$ cat src/rtl/display_scan.sv
// Six-digit multiplexed 7-segment driver showing HH.MM.SS from the clock counters.
// It snapshots the counters once per frame and blinks the field that is being set.
module display_scan #(
  parameter int SCAN_DIV  = 50000,
  parameter int BLINK_DIV = 25000000
) (
  input  logic       clk,
  input  logic       rst_n,
  input  logic [4:0] cnt_h,
  input  logic [5:0] cnt_m,
  input  logic [5:0] cnt_s,
  input  logic [1:0] set_sel,
  output logic [6:0] seg,
  output logic       dp,
  output logic [5:0] an
);

  localparam int SW = (SCAN_DIV > 2) ? $clog2(SCAN_DIV) : 1;
  localparam int BW = (BLINK_DIV > 2) ? $clog2(BLINK_DIV) : 1;
  localparam logic [SW-1:0] SCAN_LAST  = SW'(SCAN_DIV - 1);
  localparam logic [BW-1:0] BLINK_LAST = BW'(BLINK_DIV - 1);
  localparam logic [6:0] GLYPH_DARK = 7'h7F;
  localparam logic [6:0] GLYPH_DASH = 7'b0111111;

  logic [SW-1:0] scan_cnt_reg, scan_cnt_next;
  logic [BW-1:0] blink_cnt_reg, blink_cnt_next;
  logic [2:0]    digit_reg, digit_next;
  logic          phase_reg, phase_next;
  logic          first_reg;
  logic [4:0]    snap_h_reg, snap_h_next;
  logic [5:0]    snap_m_reg, snap_m_next;
  logic [5:0]    snap_s_reg, snap_s_next;
  logic [6:0]    seg_reg, seg_next;
  logic          dp_reg, dp_next;
  logic [5:0]    an_reg, an_next;

  logic tick;
  logic frame_wrap;
  logic capture;
  logic blink_wrap;

  // Scan prescaler, digit index and free-running blink timebase.
  always_comb begin
    tick          = (scan_cnt_reg == SCAN_LAST);
    scan_cnt_next = tick ? '0 : scan_cnt_reg + 1'b1;
    digit_next    = digit_reg;
    if (tick) begin
      digit_next = (digit_reg == 3'd5) ? 3'd0 : digit_reg + 3'd1;
    end
    frame_wrap     = tick && (digit_reg == 3'd5);
    blink_wrap     = (blink_cnt_reg == BLINK_LAST);
    blink_cnt_next = blink_wrap ? '0 : blink_cnt_reg + 1'b1;
    phase_next     = phase_reg ^ blink_wrap;
  end

  // Counters are sampled only at frame boundaries so a frame is never torn.
  always_comb begin
    capture     = frame_wrap || first_reg;
    snap_h_next = capture ? cnt_h : snap_h_reg;
    snap_m_next = capture ? cnt_m : snap_m_reg;
    snap_s_next = capture ? cnt_s : snap_s_reg;
  end

  // Per-field BCD split and range check, from the snapshot the next output will use.
  logic [5:0] field_val   [3];
  logic [3:0] field_tens  [3];
  logic [3:0] field_ones  [3];
  logic       field_valid [3];

  assign field_val[0] = {1'b0, snap_h_next};
  assign field_val[1] = snap_m_next;
  assign field_val[2] = snap_s_next;

  genvar gi;
  generate
    for (gi = 0; gi < 3; gi++) begin : g_field
      localparam logic [5:0] LIMIT = (gi == 0) ? 6'd23 : 6'd59;
      assign field_valid[gi] = (field_val[gi] <= LIMIT);
      assign field_tens[gi]  = 4'(field_val[gi] / 6'd10);
      assign field_ones[gi]  = 4'(field_val[gi] % 6'd10);
    end
  endgenerate

  function automatic logic [6:0] glyph(input logic [3:0] v);
    logic [6:0] g;
    case (v)
      4'd0:    g = 7'b1000000;
      4'd1:    g = 7'b1111001;
      4'd2:    g = 7'b0100100;
      4'd3:    g = 7'b0110000;
      4'd4:    g = 7'b0011001;
      4'd5:    g = 7'b0010010;
      4'd6:    g = 7'b0000010;
      4'd7:    g = 7'b1111000;
      4'd8:    g = 7'b0000000;
      4'd9:    g = 7'b0010000;
      default: g = GLYPH_DASH;
    endcase
    return g;
  endfunction

  logic [1:0] field_idx;
  logic [3:0] digit_val;
  logic       digit_valid;
  logic       blank;

  // Output decode is driven by next-state values so the pins follow d one cycle after tick.
  always_comb begin
    field_idx   = digit_next[2:1];
    digit_val   = 4'd0;
    digit_valid = 1'b1;
    case (field_idx)
      2'd0: begin
        digit_val   = digit_next[0] ? field_ones[0] : field_tens[0];
        digit_valid = field_valid[0];
      end
      2'd1: begin
        digit_val   = digit_next[0] ? field_ones[1] : field_tens[1];
        digit_valid = field_valid[1];
      end
      default: begin
        digit_val   = digit_next[0] ? field_ones[2] : field_tens[2];
        digit_valid = field_valid[2];
      end
    endcase

    // set_sel codes 01/10/11 map to fields 0/1/2; 00 never matches.
    blank   = phase_next && (set_sel == (field_idx + 2'd1));
    an_next = ~(6'b100000 >> digit_next);
    if (blank) begin
      seg_next = GLYPH_DARK;
      dp_next  = 1'b1;
    end else begin
      seg_next = digit_valid ? glyph(digit_val) : GLYPH_DASH;
      dp_next  = ~((digit_next == 3'd1) || (digit_next == 3'd3));
    end
  end

  always_ff @(posedge clk) begin
    if (!rst_n) begin
      scan_cnt_reg  <= '0;
      blink_cnt_reg <= '0;
      digit_reg     <= 3'd0;
      phase_reg     <= 1'b0;
      first_reg     <= 1'b1;
      snap_h_reg    <= '0;
      snap_m_reg    <= '0;
      snap_s_reg    <= '0;
      seg_reg       <= GLYPH_DARK;
      dp_reg        <= 1'b1;
      an_reg        <= 6'h3F;
    end else begin
      scan_cnt_reg  <= scan_cnt_next;
      blink_cnt_reg <= blink_cnt_next;
      digit_reg     <= digit_next;
      phase_reg     <= phase_next;
      first_reg     <= 1'b0;
      snap_h_reg    <= snap_h_next;
      snap_m_reg    <= snap_m_next;
      snap_s_reg    <= snap_s_next;
      seg_reg       <= seg_next;
      dp_reg        <= dp_next;
      an_reg        <= an_next;
    end
  end

  assign seg = seg_reg;
  assign dp  = dp_reg;
  assign an  = an_reg;

endmodule

$ cat config.mk
export PLATFORM = asap7
export DESIGN_NAME = display_scan
export DESIGN_NICKNAME = d
export VERILOG_FILES = /design/src/rtl/display_scan.sv
export SDC_FILE = /design/constraint.sdc
export NUM_CORES = 1
export LEC_CHECK = 0
export BUFFER_PORTS_ARGS = -buffer_cell BUFx2_ASAP7_75t_R
export CAP_MARGIN = 30
export CORE_ASPECT_RATIO = 0.8
export CORE_UTILIZATION = 50
export CORNER = TC
export CTS_CLUSTER_DIAMETER = 8
export DETAILED_ROUTE_END_ITERATION = 6
export PLACE_DENSITY = 0.7
export REMOVE_ABC_BUFFERS = 1
export SLEW_MARGIN = 10
export SYNTH_ARGS = -nofsm -noshare
export SYNTH_HDL_FRONTEND = slang
export SYNTH_SLANG_ARGS = --single-unit
export TNS_END_PERCENT = 10
$ cat constraint.sdc
# times in ps, capacitances in fF
create_clock -name clk -period 1080 [get_ports clk]
set_input_delay 0 -clock clk [delete_from_list [all_inputs] [get_ports clk]]
set_output_delay 0 -clock clk [all_outputs]
set_load 0.5 [all_outputs]
==> results of run 1 <==
final timing paths:
kind	slack [ps]	endpoint	from
max	531	seg[3]$_SDFF_PP1_	scan_cnt_reg[0]$_SDFF_PP0_
min	3	snap_h_reg[3]$_SDFF_PN0_	cnt_h[3]
max reg2reg	531	seg[3]$_SDFF_PP1_	scan_cnt_reg[0]$_SDFF_PP0_
min reg2reg	65	blink_cnt_reg[4]$_SDFF_PP0_	blink_cnt_reg[4]$_SDFF_PP0_
repair_timing:
action / 4_1_cts / 5_1_grt
hold buffers: 13 / 1
endpoints found under the setup margin: 0 / 0
endpoints found under the hold margin: 17 / 1
critical path, cell delays in order, from the launching register on:
cell and delay, ps:
DFFHQNx1 74, OR4x1 70, OR3x1 39, OR4x2 70
AO21x1 43, NAND2x1 39, OR5x1 29, OA211x2 27
AOI221x1 35, OR3x2 55, AND4x1 21, OR4x1 38
stage by stage:
stage | setup WS, ps | cell area, um^2 | std cells | util [%] | total power (uW)
final | 531 | 81.9 | 719 | 55.7 | 211
after global routing | 514 | 81.9 | 719 | 55.7 | 217
after detailed placement | 539 | 77.6 | 689 | 52.8 | 139
after floorplan | 490 | 72.7 | 574 | - | 132
after CTS | 535 | 81.8 | 718 | 55.7 | 211
after global placement | 545 | 77.6 | 689 | 52.8 | 139
metal layers:
layer	GRT usage [%]	up-vias
M1	-	2210
M2	22.3	2988
M3	17.0	317
M4	2.57	22
M5	2.20	0
M6	0	0
M7	0	-
cell usage in the layout (no fill, tap or decap), drive strengths merged, types with 10 or more instances in the layout:
cell type,instances
XNOR2,10
AND2,45
INV,57
NOR2,14
AND3,69
NAND2,60
OR4,14
OAI21,15
DFFHQN,77
OA211,17
AND4,21
AO21,26
OR3,39
AO221,10
OA21,15
BUF,60
OR2,15
area by class of cell:
type / instances / area [um^2] / share of cell area (%)
timing repair buffer: 49 / 3.59 / 4.38
multi-input combinational: 441 / 47.8 / 58.4
inverter: 56 / 2.45 / 2.99
clock inverter: 5 / 1.46 / 1.78
clock buffer: 11 / 1.79 / 2.19
sequential: 77 / 22.5 / 27.4
tap: 80 / 2.33 / 2.85
cells by family after synthesis:
| logic type | synth area share, % |
|---|---|
| AO/OA/AOI/OAI | 23.1 |
| XOR/XNOR | 3.44 |
| adder cells (fa/ha/maj) | 0.527 |
| buffers and inverters | 5.89 |
| flip-flops | 30.1 |
| AND/OR/NAND/NOR | 37.0 |
report_power, final:
part | total [uW] | internal, uW | leakage, uW | switching, uW
logic | 47.7 | 23.1 | 0.0483 | 24.5
clock network | 74.2 | 37.2 | 0.00330 | 37.1
registers | 89.2 | 87.5 | 0.0170 | 1.65
==> impl_metrics.tcl, run 1 <==
set metrics [dict create \
    status "finished clean" \
    htree_levels 3 \
    setup_tns_ps 0 \
    crit_required_ps 1145 \
    core_um2 147 \
    crit_path_end_kind "flip-flop" \
    wl_per_cell_um 2.05 \
    clk_pin_slew_ps 28 \
    hold_depth 4 \
    synth_warnings 1 \
    ys_seq_area_share_pct 30.1 \
    synth_top_area_share_pct 30.1 \
    clk_latency_ps 68 \
    slew_violations 0 \
    grt_max_degree 37 \
    gp_congestion 0.585 \
    synthFlopType "DFFHQNx1" \
    setup_viol 0 \
    fin_crit_ps 549 \
    synth.distinct_cells 42 \
    async_flop_share_pct 0 \
    via_per_inst 7.70 \
    die_h_um 12.9 \
    synth-seq-cells 77 \
    cts_setup_buffers 0 \
    slew-limit-headroom_pct 59.1 \
    p_per_area_nw_per_um2 2580 \
    hold_viol 0 \
    worstMarginPinSlew_ps 131 \
    antenna-diode-count 0 \
    placementRows 40 \
    hold_slack_ps 2.99 \
    cts_tree "built" \
    hpwl_mm 1.10 \
    dr_wl_m4_um 140 \
    arrival_ps 614 \
    r2r_cells 11 \
    fin_nets 655 \
    wl_mm 1.47 \
    fin_skew_ps 5.33 \
    clock_path_buffers 2 \
    wl_m2_um 630 \
    pin_count 35 \
    cap_violations 0 \
    initialDrtViolationCount 114 \
    fmax_mhz 1820 \
    die_w_um 15.7 \
    grt_use_total_pct 9.01 \
    netlist_area_um2 74.7 \
    initial_core_util_pct 50.8 \
    cp-start-kind "flip-flop" \
    synth_common_cells "DFFHQNx1 (77), AND3x1 (65), NAND2x1 (60), INVx1 (56), AND2x2 (45)" \
    io_buffers 34 \
    die_area_um2 203 \
    min_path_type "input pin to flip-flop" \
    cts.sinks 77 \
    routed.top_layer "M5" \
    m3WireLength_um 674 \
    ctsResizeCount 0 \
    rsz0062_at_grt "false" \
    postRouteAntennaNets 0 \
    clockRootBuffer "BUFx4" \
    vias 5537 \
    post-synth-top-count-cell "DFFHQNx1" \
    largest_register_ffs 25 \
    first_pass_iters 4 \
    cts_buffers 9 \
    drc 0 \
    grt_pass1_vias 4978 \
    syn_avg_cell_area_um2 0.125 \
    grt_overflow 0 \
    path_max_fanout 15 \
    area_growth_pct 9.66 \
    p_leak_uw 0.0687 \
    drive_gt1_share_pct 32.4 \
    ys_top_cells_by_area "DFFHQNx1 (30%), AND3x1 (7.6%), NAND2x1 (7.0%), AND2x2 (5.3%), OR3x1 (4.5%)" \
    grt_pass1_wl_mm 2.38 \
    timing.final.crit_share_pct 50.8 \
    yosys.area.top_type "DFFHQNx1" \
    irDropWorstVdd_mv 1.27 \
    synthCells 598 \
    crit_type "flip-flop to flip-flop" \
    fill_cells 744 \
]
Note: power is estimated with default switching activity, not from simulation.
==> inputs of run 2 (changes only) <==
Settings changed: ABC_AREA from default to 1.
Clock period 1080 ps to 540 ps, I/O delays scaled along.
==> impl_metrics.tcl, run 2 <==
set metrics [dict create \
    path_max_fanout 5 \
    grt_max_degree 21 \
    synth_warnings 1 \
    wl_mm 1.16 \
    cap_violations 0 \
    area_growth_pct 19.0 \
    die_area_um2 187 \
    fin_nets 723 \
    wl_m2_um 517 \
    initialDrtViolationCount 143 \
    layout_common_cells "INVx1 (92), DFFHQNx1 (77), NOR2x1 (73)" \
    ys_seq_area_share_pct 32.9 \
    worstMarginPinSlew_ps 73.3 \
    irDropWorstVdd_mv 1.63 \
    hpwl_um 871 \
    die_h_um 12.4 \
    cp-start-kind "flip-flop" \
    vias 4854 \
    preCtsSetupSlack_ps -11.2 \
    grt_pass1_wl_mm 1.96 \
    crit_path_end_kind "flip-flop" \
    m3WireLength_um 538 \
    slew_violations 0 \
    clk_latency_ps 64 \
    rsz0062_at_grt "true" \
    dr_wl_m4_um 88 \
    fin_crit_ps 528 \
    worst_slack_ps 12.1 \
    syn_avg_cell_area_um2 0.116 \
    synthCells 587 \
    placementRows 38 \
    setup_viol 0 \
    cts_buffers 9 \
    arrival_ps 579 \
    wl_per_cell_um 1.49 \
    crit_required_ps 591 \
    p_leak_uw 0.0715 \
    fmax_mhz 1890 \
    cts.sinks 77 \
    final_area_um2 81.1 \
    synth_top_area_share_pct 32.9 \
    timing.final.crit_share_pct 97.8 \
    die_w_um 15.1 \
    io_buffers 34 \
    hold_viol 0 \
    first_pass_iters 3 \
    netlist_area_um2 68.2 \
    gp_congestion 0.568 \
    ys_top_cells_by_area "DFFHQNx1 (33%), NOR2x1 (9.9%), AOI21x1 (7.5%), NAND2x1 (6.8%), INVx1 (6.0%)" \
    synth.distinct_cells 36 \
    clock_path_buffers 2 \
    async_flop_share_pct 0 \
    final_common_cell "INVx1" \
    largest_register_ffs 25 \
    fin_skew_ps 4.22 \
    cts_tree "built" \
    post-synth-top-count-cell "INVx1" \
    drc 0 \
    status "finished clean" \
    final_cells 781 \
    initial_core_util_pct 51.1 \
    clk_pin_slew_ps 23 \
    clockRootBuffer "BUFx4" \
    hold_slack_ps 3.01 \
    synthFlopType "DFFHQNx1" \
    synth-seq-cells 77 \
    routed.top_layer "M5" \
    grt_overflow 0 \
    slew-limit-headroom_pct 77.1 \
    yosys.area.top_type "DFFHQNx1" \
    fin_util_pct 60.8 \
    via_per_inst 6.22 \
    fill_cells 704 \
    placed_cell_area_um2 73.3 \
    pin_count 35 \
    htree_levels 3 \
    min_path_type "input pin to flip-flop" \
    p_per_area_nw_per_um2 4950 \
    synth_common_cells "INVx1 (93), DFFHQNx1 (77), NOR2x1 (77), NAND2x1 (53)" \
    grt_pass1_vias 4543 \
    crit_type "flip-flop to flip-flop" \
    dp_cells 703 \
    drive_gt1_share_pct 32.3 \
    core_um2 134 \
    grt_use_total_pct 7.95 \
    antenna-diode-count 0 \
    postRouteAntennaNets 0 \
]
## run 2: report_power, final
part / leakage (uW) / internal, uW / switching, uW
registers: 0.0170 / 173 / 2.53
clock network: 0.00267 / 68.3 / 58.2
logic: 0.0518 / 42.0 / 57.4
total: 0.0715 / 284 / 118
## run 2: repair_timing
action	in CTS	in global routing
pin swaps	2	23
setup buffers	9	20
hold endpoints to repair	26	3
gates resized for setup	1	10
hold buffers	31	3
endpoints found under the setup margin	5	7
cloned	1	0
## run 2: metrics by stage
step                TNS (ps)  power (uW)
finish                     0         402
global route           -24.9         416
CTS                        0         398
detailed placement     -34.4         270
global placement       -2.28         269
floorplan               -552         255
## run 2: critical path, stage by stage, from the launching register on
cell	delay (ps)
DFFHQNx1	59
INVx2	12
NOR2x1	11
NAND2x1	24
NOR2x2	22
NAND2x2	18
OAI21x1	27
BUFx3	38
NAND2x1	17
OAI21x1	22
AND3x4	37
INVx2	12
AND3x4	28
INVx2	10
NAND3x1	21
AOI21x1	28
AO21x2	35
NAND2x2	19
OAI21x1	19
NAND2x2	22
NOR2x1	15
OAI21x1	13
## run 2: logic make-up after synthesis
kind of cell / count (synthesis) / share of synthesized area, %
AO/OA/AOI/OAI: 126 / 20.4
AND/OR/NAND/NOR: 258 / 36.1
XOR/XNOR: 7 / 1.67
flip-flops: 77 / 32.9
buffers and inverters: 119 / 8.88
## run 2: final timing paths
| check | slack, ps | cells after the start | endpoint | start |
|---|---|---|---|---|
| hold reg to reg | 53 | 1 | blink_cnt_reg[21]$_SDFF_PP0_ | blink_cnt_reg[21]$_SDFF_PP0_ |
| setup / recovery | 12 | 21 | seg[3]$_SDFF_PP1_ | scan_cnt_reg[13]$_SDFF_PP0_ |
| hold / removal | 3 | 5 | snap_s_reg[3]$_SDFF_PN0_ | cnt_s[3] |
| setup reg to reg | 12 | 21 | seg[3]$_SDFF_PP1_ | scan_cnt_reg[13]$_SDFF_PP0_ |
## run 2: area by class of cell
type	instances	area (um^2)	share of cell area [%]
clock buffer	13	1.88	2.32
clock inverter	1	0.102	0.126
inverter	108	5.02	6.18
multi-input combinational	391	40.1	49.4
sequential	77	22.5	27.7
tap	76	2.22	2.73
timing repair buffer	115	9.36	11.5
## run 2: per-layer routing
metal / up-vias / GRT usage (%)
M1: 2093 / -
M2: 2564 / 19.2
M3: 177 / 15.1
M4: 20 / 3.16
M5: 0 / 1.33
M6: 0 / 0
M7: - / 0
==> inputs of run 3 (changes only) <==
--- a/config.mk
+++ b/config.mk
@@ -13,3 +13,2 @@
 export CORNER = TC
-export CTS_CLUSTER_DIAMETER = 8
 export DETAILED_ROUTE_END_ITERATION = 6
@@ -17,2 +16,3 @@
 export REMOVE_ABC_BUFFERS = 1
+export SETUP_SLACK_MARGIN = 15.0
 export SLEW_MARGIN = 10
==> constraint.sdc (replaced) <==
# times in ps, capacitances in fF
create_clock -name clk -period 540 [get_ports clk]
set_input_delay 135 -clock clk [delete_from_list [all_inputs] [get_ports clk]]
set_output_delay 135 -clock clk [all_outputs]
set_load 0.5 [all_outputs]
==> impl_metrics.tcl, run 3 (same netlist as run 2, synthesis figures left out) <==
set metrics [dict create \
    wl_mm 1.14 \
    first_pass_iters 3 \
    postRouteAntennaNets 0 \
    placementRows 38 \
    clk_latency_ps 64 \
    cap_violations 0 \
    status "finished clean" \
    fin_crit_ps 521 \
    ctsHoldBuffers 0 \
    worstMarginPinSlew_ps 72.7 \
    cp_cell_sequence "INVx1 -> AND3x2 -> INVx1 -> OAI21x1 -> BUFx3 -> BUFx3 -> OR2x2 -> OAI21x1 -> INVx2 -> OAI21x1 -> AOI21x1 -> XOR2x2 -> OAI21x1 -> AOI21x1 -> NOR2x1 -> AOI21x1 -> NAND2x2 -> OAI21x1 -> INVx2 -> NAND2x1 -> NAND2x2" \
    crit_type "flip-flop to flip-flop" \
    grt_pass1_vias 4383 \
    cp-start-kind "flip-flop" \
    pin_count 35 \
    area_growth_pct 14.9 \
    hpwl_um 886 \
    path_max_fanout 6 \
    drc 0 \
    grt_pass1_wl_mm 1.90 \
    grt_max_degree 21 \
    final_common_cell "INVx1" \
    p_per_area_nw_per_um2 5100 \
    wl_per_cell_um 1.53 \
    gp_congestion 0.567 \
    irDropWorstVdd_mv 1.99 \
    final_cells 746 \
    die_area_um2 187 \
    fin_total_pwr_uw 399 \
    via_per_inst 6.30 \
    hold_viol 0 \
    fin_nets 687 \
    io_buffers 34 \
    setup_viol 0 \
    clk_pin_slew_ps 24 \
    cp_top_family "compound AO/OA/AOI/OAI gates" \
    timing.final.crit_share_pct 96.6 \
    slew_violations 0 \
    crit_top_cell "OAI21x1" \
    initialDrtViolationCount 56 \
    crit_path_end_kind "flip-flop" \
    clockRootBuffer "BUFx4" \
    core_um2 134 \
    min_path_type "flip-flop to flip-flop" \
    antenna-diode-count 0 \
    die_h_um 12.4 \
    p_leak_uw 0.0687 \
    cts_tree "built" \
    fin_skew_ps 4.11 \
    cts_buffers 9 \
    htree_levels 3 \
    max_stage_delay_ps 63 \
    grt_overflow 0 \
    slew-limit-headroom_pct 77.3 \
    critPathBufInv 6 \
    cts.sinks 77 \
    rsz0062_at_grt "true" \
    fmax_mhz 1920 \
    arrival_ps 573 \
    drive_gt1_share_pct 28.2 \
    crit_required_ps 592 \
    die_w_um 15.1 \
    dp_cells 703 \
    slowest_stage "DFFHQNx1" \
    vias 4697 \
    layout_common_cells "INVx1 (92), NOR2x1 (77), DFFHQNx1 (77)" \
    grt_use_total_pct 7.69 \
    clock_path_buffers 2 \
    initial_core_util_pct 51.1 \
    largest_register_ffs 25 \
]
## run 3: cell count changes in the layout (fill, tap and decap cells not counted), sizes merged
cell  delta
BUF     -35
## run 3: metrics by stage
step | hold slack, ps | setup slack (ps) | instance area, um^2 | utilization, % | setup TNS [ps]
3_5_place_dp | 53.0 | -12.0 | 73.3 | 54.9 | -34.9
3_3_place_gp | 52.9 | -0.721 | 73.3 | 54.9 | -0.721
5_1_grt | 54.3 | 0.994 | 78.4 | 58.7 | 0
2_1_floorplan | 51.4 | -87.2 | 67.1 | - | -552
6_report | 52.1 | 18.5 | 78.4 | 58.7 | 0
4_1_cts | 52.7 | 14.7 | 76.9 | 57.6 | 0
## run 3: final cells by class
type / count / area (um^2)
Tap cell: 76 / 2.22
Timing Repair Buffer: 79 / 6.65
Inverter: 108 / 5.02
Clock inverter: 1 / 0.0729
Fill cell: 698 / 55.2
Sequential cell: 77 / 22.5
Multi-Input combinational cell: 391 / 39.9
Clock buffer: 14 / 2.00
## run 3: repair_timing
action / CTS / global route
setup buffers: 13 / 14
setup endpoints to repair: 7 / 8
gates cloned: 1 / 0
pin swaps: 13 / 19
gates resized for setup: 3 / 4
## run 3: per-layer routing
| layer | global-route usage [%] | routed length (um) | share of wire [%] | vias up |
|---|---|---|---|---|
| M7 | 0 | 0 | 0 | - |
| M6 | 0 | 0 | 0 | 0 |
| M5 | 1.52 | 20 | 1.8 | 0 |
| M4 | 2.89 | 85 | 7.4 | 29 |
| M3 | 14.6 | 521 | 46 | 181 |
| M2 | 18.6 | 513 | 45 | 2467 |
| M1 | - | - | - | 2020 |
## run 3: power by group
group / switching [uW] / internal, uW / leakage (uW)
clock: 58.4 / 71.2 / 0.00275
sequential: 2.54 / 173 / 0.0170
combinational: 55.8 / 38.1 / 0.0489
total: 117 / 283 / 0.0687
## run 3: worst register-to-register path, delay by kind of cell (launching register included)
family | cells | stage delay (ps)
flip-flops | 1 | 63
buffers and inverters | 6 | 113
AO/OA/AOI/OAI | 8 | 171
XOR/XNOR | 1 | 38
AND/OR/NAND/NOR | 6 | 126
## run 3: final timing paths
check	slack, ps	endpoint	start	cells past startpoint
worst max register to register	19	seg[0]$_SDFF_PP1_	digit_reg[0]$_SDFF_PN0_	21
worst min-delay path	52	blink_cnt_reg[21]$_SDFF_PP0_	blink_cnt_reg[21]$_SDFF_PP0_	1
worst max-delay path	19	seg[0]$_SDFF_PP1_	digit_reg[0]$_SDFF_PN0_	21
worst min register to register	52	blink_cnt_reg[21]$_SDFF_PP0_	blink_cnt_reg[21]$_SDFF_PP0_	1
